## src/rtl/rr_event_count_arbiter.sv

```systemverilog
// rr_event_count_arbiter
//
// Round-robin arbiter that shares one modulo-MODULUS event counter among
// NREQ requesters. The granted requester's event strobes advance the counter.
// When the counter wraps, that requester gets a one-cycle done pulse, the
// counter is released and priority moves to the next requester. If the
// requester drops its request before the wrap, it gets a one-cycle abort pulse
// instead.
//
// Optional feature: define ARB_TIMEOUT_EN to enable an idle timeout. The grant
// is aborted after TIMEOUT consecutive granted cycles without a counted event.
//
// Ports:
//   clk    - clock, all state updates on posedge
//   reset  - asynchronous, active-high reset
//   req    - per-requester request level, held until done or abort
//   w      - per-requester event strobe, only the granted bit is counted
//   grant  - one-hot grant, zero when not counting
//   busy   - high while counting or signalling done
//   done   - one-cycle pulse to the requester whose count wrapped
//   abort  - one-cycle pulse to a requester whose grant ended without a wrap
//   count  - shared counter value, 0..MODULUS-1
//   ptr    - round-robin pointer (highest-priority requester index)
module rr_event_count_arbiter #(
    parameter int NREQ    = 4,
    parameter int MODULUS = 5,
    parameter int TIMEOUT = 16
) (
    input  logic            clk,
    input  logic            reset,
    input  logic [NREQ-1:0] req,
    input  logic [NREQ-1:0] w,
    output logic [NREQ-1:0] grant,
    output logic            busy,
    output logic [NREQ-1:0] done,
    output logic [NREQ-1:0] abort,
    output logic [7:0]      count,
    output logic [2:0]      ptr
);

    typedef enum logic [1:0] {S_IDLE, S_COUNT, S_DONE} state_t;

    state_t          state_q, state_d;
    logic [2:0]      gidx_q, gidx_d;
    logic [2:0]      ptr_q, ptr_d;
    logic [7:0]      count_q, count_d;
    logic [NREQ-1:0] abort_q, abort_d;

    logic [NREQ-1:0]   g_onehot;
    logic [2:0]        gnext;
    logic              w_g;
    logic              req_g;
    logic              wrap;
    logic              tmo_hit;
    logic              sel_found;
    logic [2:0]        sel_idx;
    logic [2*NREQ-1:0] req_rot;

    assign g_onehot = {{(NREQ-1){1'b0}}, 1'b1} << gidx_q;
    assign gnext    = (gidx_q == 3'(NREQ-1)) ? 3'd0 : gidx_q + 3'd1;
    assign w_g      = |(w & g_onehot);
    assign req_g    = |(req & g_onehot);
    assign wrap     = w_g && (count_q == 8'(MODULUS-1));

    // Rotate the request vector so that bit 0 is the requester at ptr; the
    // first set bit then gives the round-robin winner without variable indexing.
    assign req_rot = {req, req} >> ptr_q;

    always_comb begin
        int idx;
        sel_found = 1'b0;
        sel_idx   = ptr_q;
        idx       = 0;
        for (int i = 0; i < NREQ; i++) begin
            if (!sel_found && req_rot[i]) begin
                sel_found = 1'b1;
                idx       = int'(ptr_q) + i;
                if (idx >= NREQ) idx = idx - NREQ;
                sel_idx   = 3'(idx);
            end
        end
    end

`ifdef ARB_TIMEOUT_EN
    logic [15:0] tmo_q, tmo_d;

    // Counts consecutive granted cycles without a counted event.
    always_comb begin
        tmo_d   = 16'd0;
        tmo_hit = 1'b0;
        if (state_q == S_COUNT && !w_g) begin
            tmo_d   = tmo_q + 16'd1;
            tmo_hit = (tmo_d == 16'(TIMEOUT));
        end
    end

    always_ff @(posedge clk or posedge reset) begin
        if (reset) tmo_q <= 16'd0;
        else       tmo_q <= tmo_d;
    end
`else
    logic unused_timeout;
    assign unused_timeout = ^16'(TIMEOUT);
    assign tmo_hit        = 1'b0;
`endif

    always_comb begin
        state_d = state_q;
        gidx_d  = gidx_q;
        ptr_d   = ptr_q;
        count_d = count_q;
        abort_d = '0;
        case (state_q)
            S_IDLE: begin
                if (sel_found) begin
                    gidx_d  = sel_idx;
                    count_d = 8'd0;
                    state_d = S_COUNT;
                end
            end
            S_COUNT: begin
                // Wrap beats withdrawal, which beats timeout.
                if (wrap) begin
                    count_d = 8'd0;
                    state_d = S_DONE;
                end else if (!req_g || tmo_hit) begin
                    abort_d = g_onehot;
                    count_d = 8'd0;
                    ptr_d   = gnext;
                    state_d = S_IDLE;
                end else if (w_g) begin
                    count_d = count_q + 8'd1;
                end
            end
            S_DONE: begin
                ptr_d   = gnext;
                state_d = S_IDLE;
            end
            default: state_d = S_IDLE;
        endcase
    end

    always_ff @(posedge clk or posedge reset) begin
        if (reset) begin
            state_q <= S_IDLE;
            gidx_q  <= 3'd0;
            ptr_q   <= 3'd0;
            count_q <= 8'd0;
            abort_q <= '0;
        end else begin
            state_q <= state_d;
            gidx_q  <= gidx_d;
            ptr_q   <= ptr_d;
            count_q <= count_d;
            abort_q <= abort_d;
        end
    end

    assign grant = (state_q == S_COUNT) ? g_onehot : '0;
    assign done  = (state_q == S_DONE)  ? g_onehot : '0;
    assign busy  = (state_q != S_IDLE);
    assign abort = abort_q;
    assign count = count_q;
    assign ptr   = ptr_q;

endmodule

```

## config.mk

```make
export PLATFORM = asap7
export DESIGN_NAME = rr_event_count_arbiter
export DESIGN_NICKNAME = d
export VERILOG_FILES = /design/src/rtl/rr_event_count_arbiter.sv
export SDC_FILE = /design/constraint.sdc
export NUM_CORES = 1
export LEC_CHECK = 0
export ABC_AREA = 1
export BUFFER_PORTS_ARGS = -buffer_cell BUFx4_ASAP7_75t_R
export CORE_MARGIN = 1
export CORE_UTILIZATION = 51
export CORNER = TC
export CTS_CLUSTER_DIAMETER = 15
export DETAILED_ROUTE_END_ITERATION = 10
export GPL_ROUTABILITY_DRIVEN = 0
export GPL_TIMING_DRIVEN = 1
export PLACE_DENSITY_LB_ADDON = 0.15
export SLEW_MARGIN = 20
export SYNTH_ARGS = -nofsm -noshare
export SYNTH_HDL_FRONTEND = slang
export SYNTH_SLANG_ARGS = --single-unit
```

## constraint.sdc

```tcl
# times in ps, capacitances in fF
create_clock -name clk -period 325 [get_ports clk]
set_input_delay 65 -clock clk [delete_from_list [all_inputs] [get_ports clk]]
set_output_delay 65 -clock clk [all_outputs]
set_load 5 [all_outputs]
```

==> reports/metrics.csv, run 1 <==
metric,value,unit
status,completed,
Compound-Gate Fraction of Synth Area,0.196,
Peak supply drop,3.90,mV
vias in the first global route,1626,
"Slew Viols, Final",0,
Cell variety after synth,29,
Avg WL per Cell,1.45,um
pre-CTS setup slack,9.63,ps
asr flop ratio synth,1.00,
nature of the critical path endpoint,primary output,
Setup CP Type,flop to primary output,
Syn Area/Cell,0.130,um^2
Placed Area,29.6,um^2
Initial DRT Pass Iterations,2,
Tot GR Track Use,0.0728,
main combinational cell family by area after synthesis,simple AND/OR/NAND/NOR gates,
Die Wd,8.87,um
LEAKAGE,25.2,nW
Synth top cells by count,"OAI21x1 (25), INVx1 (23), DFFASRHQNx1 (20)",
CTS tree,built,
Placed Cells,288,
Cell Int Power,0.250,mW
starting DRC count in detailed routing,14,
Initial Utilization,0.524,
most numerous cell in the Yosys netlist,OAI21x1,
RSZ-0062 raised after global routing,false,
Worst Skew,4.17,ps
CTS Buffer Depth,2,
Yosys reg bits,20,
"CP delay by family, top",flip-flops,
XOR/XNOR Fraction of Synth Area,0.0533,
Detailed Place HPWL,351,um
R2R cell count,11,
Critical Path RT,260,ps
yosys synthesis warning count,1,
Final Cell Area,30.3,um^2
cell taking the most area after synthesis,DFFASRHQNx1,
I/O Pins,34,
critical path cell sequence,"INVx4, AND3x2, AND2x2, BUFx4",
Cells after Synth,185,
adder-cell share of the synthesized area,0,
combinational share of power,0.741,
Max Freq,3210,MHz
maximum number of pins on one net before global-route repair,21,
Slew @ Worst Pin,173,ps
Max-slew headroom,0.460,
Vert. Die Dim,8.87,um
top-area cell type share of the netlist area,0.315,
fin nets,254,
H-tree depth,1,
register area share after synthesis,0.315,
Final Critical Period,311,ps
core area,45.9,um^2
Area contributors post-synth,"DFFASRHQNx1 (31%), OAI21x1 (12%), NOR2x1 (6.2%)",
final worst path period share,0.958,
Critical Path Max Stage Delay,85,ps
Hold Crit Class,input pin to async pin,
post-synthesis simple-gate area fraction,0.339,
Clock Latency Late Sink,48,ps
Port Buffer Count,33,
switching power total,0.274,mW
worst path bufs/invs,2,
clock power share,0.082,
dominant synthesized flop cell,DFFASRHQNx1,
# DRC,0,
diodes inserted,0,
"Data arrival, critical path",246,ps
row count,25,
setup violators final,0,
post-route ant nets,0,
GRT Residual Overflow,0,
"Max FO, Critical Path",5,
Area Overhead vs Synth,25.7,%
Switching Fraction,0.523,
Final Hold Vio Count,0,
final worst slack,13.8,ps
Via density,5.82,
number of cells on the critical path,4,
first-pass GRT wire length,729,um
Synth Cell Area,24.1,um^2
vias,1704,
CTS Sinks,20,
Pwr Density,17300,nW/um^2
CTS Buf Count,3,
total die area,78.7,um^2
clk slew on worst S/H paths,36,ps
clock root buffer,BUFx2,
Reg power frac,0.177,
post-route insts no fill,293,
critical path's slowest cell,DFFASRHQNx1,
DRT Wirelength,425,um
Setup crit start kind,flop,
setup_tns,0,ps
max_cap viols,0,
share of post-route cells with drive strength above 1,0.370,
-- final timing paths --
check	to	slack, ps	start
max in group asynchronous	gidx_q[1]$_DFFE_PP0P_	232	reset
setup reg to reg	count[6]$_DFFE_PP0P_	14	ptr[1]$_DFFE_PP0P_
hold / removal	state_q[1]$_DFFE_PP0P_	62	reset
setup / recovery	done[2]	14	gidx_q[1]$_DFFE_PP0P_
min in group clk	count[1]$_DFFE_PP0P_	74	count[1]$_DFFE_PP0P_
hold reg to reg	count[1]$_DFFE_PP0P_	74	count[1]$_DFFE_PP0P_
-- through the flow --
stage	util	hold WS, ps	total power, mW
6_report	0.659	62.2	0.524
5_1_grt	0.659	64.6	0.547
4_1_cts	0.654	63.6	0.519
3_5_place_dp	0.645	76.3	0.476
3_3_place_gp	0.645	76.0	0.476
2_1_floorplan	-	69.9	0.423
-- per-layer routing --
| layer | track usage | vias up | wire length, um | share of wire |
|---|---|---|---|---|
| M1 | - | 682 | - | - |
| M2 | 0.177 | 936 | 173 | 0.41 |
| M3 | 0.136 | 67 | 200 | 0.47 |
| M4 | 0.0185 | 19 | 33 | 0.078 |
| M5 | 0.0249 | 0 | 18 | 0.042 |
| M6 | 0 | 0 | 0 | 0 |
| M7 | 0 | - | 0 | 0 |
-- power by group through the flow --
stage	clock (mW)	combinational, mW	sequential [mW]
3_5_place_dp	0	0.381	0.0955
2_1_floorplan	0	0.330	0.0930
5_1_grt	0.0458	0.407	0.0937
4_1_cts	0.0440	0.382	0.0934
6_report	0.0431	0.388	0.0925
3_3_place_gp	0	0.381	0.0950
-- sequential cells by signal, indices dropped and copies added (netlist names) --
signal and cells:
abort 4, ptr 3, state_q 2, count 8, gidx_q 3
-- area by class of cell --
| cell class | count | area, um^2 |
|---|---|---|
| clock buffers | 4 | 0.394 |
| fillers | 273 | 15.7 |
| inverters | 30 | 1.56 |
| multi-input cells | 129 | 14.4 |
| flip-flops and latches | 20 | 7.58 |
| well taps | 50 | 1.46 |
| tie cells | 20 | 0.875 |
| repair buffers | 40 | 4.04 |
-- kinds of logic (layout without fill, tap and decap cells) --
group	after synthesis	count (layout)
simple gates	80	80
compound gates	41	41
buf+inv	35	74
flops	20	20
xor+xnor	8	8
other cells	1	20
-- cells in the final DEF, fill, tap and decap left out, drive strengths merged --
cell,count
NAND3,3
DFFASRHQN,20
AOI21,4
AND3,12
AO21,7
NOR3,1
AND2,12
AOI22,3
XOR2,8
INV,30
NOR2,21
OR3,6
TIEHI,20
AND4,1
AOI211,1
OR2,2
OA21,1
BUF,44
NAND2,22
OAI21,25
-- repair_timing --
action	4_1_cts	5_1_grt
gates resized for setup	0	2
hold buffers	0	0
setup endpoints to repair	0	8
setup buffers	0	1
No activity file was read; power rests on OpenSTA's default activity.
==> inputs of run 2 (changes only) <==
--- a/config.mk
+++ b/config.mk
@@ -7,7 +7,7 @@
 export LEC_CHECK = 0
 export ABC_AREA = 1
 export BUFFER_PORTS_ARGS = -buffer_cell BUFx4_ASAP7_75t_R
-export CORE_MARGIN = 1
+export CORE_MARGIN = 2.5
 export CORE_UTILIZATION = 51
 export CORNER = TC
 export CTS_CLUSTER_DIAMETER = 15
==> run 2 against run 1 <==
Compared with the run above: core utilization increased by 3.0 points; critical path depth unchanged; clock-buffer cell count stayed put; largest power group unchanged; fmax fell by 0.92%; final cell count did not move; combinational power is 3% higher; setup slack got worse by 2.9 ps; global-route usage down 3.0 points; critical endpoint unchanged; clock power shrank 2%.
==> reports/metrics.csv, run 2 (same netlist as run 1, synthesis figures left out) <==
metric,value,unit
Initial DRT Pass Iterations,2,
Final Critical Period,314,ps
clk slew on worst S/H paths,36,ps
layout filler cell count,263,
"Slew Viols, Final",0,
max_cap viols,0,
Final Cell Area,30.4,um^2
clock root buffer,BUFx2,
Pwr Density,17600,nW/um^2
row count,24,
Hold Crit Class,input pin to async pin,
Peak supply drop,4.45,mV
multi-input logic area,14.3,um^2
Vert. Die Dim,11.9,um
fin nets,256,
"commonest non-fill, non-tap cell in the layout",BUFx4,
I/O Pins,34,
RR Startpoint,ptr[0]$_DFFE_PP0P_,
maximum number of pins on one net before global-route repair,21,
Critical Path RT,260,ps
most frequent cells in the layout,"BUFx4 (33), OAI21x1 (25), INVx1 (23)",
Placed Area,29.7,um^2
Worst Skew,4.59,ps
status,completed,
H-tree depth,1,
Clock Latency Late Sink,47,ps
Die Wd,11.9,um
R2R cell count,11,
Detailed Place HPWL,414,um
Tot GR Track Use,0.0430,
# DRC,0,
"Data arrival, critical path",249,ps
FF/Latch Area,7.58,um^2
DRT Wirelength,490,um
Via density,5.90,
CTS Buffer Depth,2,
GRT Residual Overflow,0,
Max-slew headroom,0.456,
pre-CTS setup slack,10.1,ps
post-route ant nets,0,
final worst path period share,0.966,
Slew @ Worst Pin,174,ps
diodes inserted,0,
Avg WL per Cell,1.67,um
LEAKAGE,25.5,nW
core area,44.1,um^2
Area Overhead vs Synth,26.2,%
CTS tree,built,
setup violators final,0,
"Max FO, Critical Path",5,
worst reg2reg endpoint,count[4]$_DFFE_PP0P_,
setup_tns,0,ps
CTS Sinks,20,
vias in the first global route,1592,
vias,1729,
share of post-route cells with drive strength above 1,0.371,
Overall Power,0.533,mW
Setup CP Type,flop to primary output,
Initial Utilization,0.546,
Final Hold Vio Count,0,
total die area,141,um^2
Max Freq,3180,MHz
Setup crit start kind,flop,
nature of the critical path endpoint,primary output,
starting DRC count in detailed routing,15,
first-pass GRT wire length,786,um
final worst slack,10.9,ps
Port Buffer Count,33,
reg2reg setup slack,12,ps
CTS Buf Count,3,
number of flip-flops in the largest register,8,
[run 2: changes by cell type in the layout (fill, tap and decap cells not counted)]
cell	change
BUFx3	+1
BUFx6f	+1
NAND2x1	+1
NAND2x2	-1
[run 2: worst max path at each step]
stage                                startpoint                    to  slack (ps)
after floorplan              ptr[0]$_DFFE_PP0P_  count[0]$_DFFE_PP0P_        -0.6
after global placement    gidx_q[2]$_DFFE_PP0P_  count[2]$_DFFE_PP0P_          13
after detailed placement     ptr[1]$_DFFE_PP0P_  count[5]$_DFFE_PP0P_          10
after CTS                 gidx_q[1]$_DFFE_PP0P_               done[2]           7
after global routing         ptr[0]$_DFFE_PP0P_  count[6]$_DFFE_PP0P_        -0.2
final                     gidx_q[1]$_DFFE_PP0P_               done[2]          11
[run 2: critical path, stage by stage, from the launching register on]
cell and delay, ps:
DFFASRHQNx1 85, INVx4 20, AND3x2 41, AND2x2 26, BUFx4 29
[run 2: cell type report]
class / instances / share of cell area
tie: 20 / 0.0288
multi-input combinational: 129 / 0.471
clock buffer: 4 / 0.0130
timing repair buffer: 42 / 0.141
inverter: 30 / 0.0513
sequential: 20 / 0.250
tap: 48 / 0.0461
[run 2: metrics by stage]
stage	instances	hold slack, ps	utilization
6_report	293	63.1	0.689
5_1_grt	293	65.7	0.689
4_1_cts	291	65.5	0.683
3_5_place_dp	287	75.6	0.674
3_3_place_gp	287	76.0	0.674
2_1_floorplan	204	69.9	-
[run 2: repair_timing]
| item | 4_1_cts | 5_1_grt |
|---|---|---|
| setup buffers | 0 | 2 |
| setup endpoints to repair | 0 | 9 |
| gates resized for setup | 0 | 1 |
| hold buffers | 0 | 0 |
[run 2: report_power, final]
group	internal (mW)	total [mW]	switching (mW)
logic	0.159	0.398	0.239
clock network	0.0199	0.0423	0.0224
registers	0.0765	0.0930	0.0165
[run 2: routing by layer]
| layer | GRT usage | wire length [um] | vias to the layer above |
|---|---|---|---|
| M1 | - | - | 686 |
| M2 | 0.0939 | 188 | 933 |
| M3 | 0.0811 | 218 | 93 |
| M4 | 0.0223 | 63 | 17 |
| M5 | 0.0121 | 20 | 0 |
| M6 | 0 | 0 | 0 |
| M7 | 0 | 0 | - |
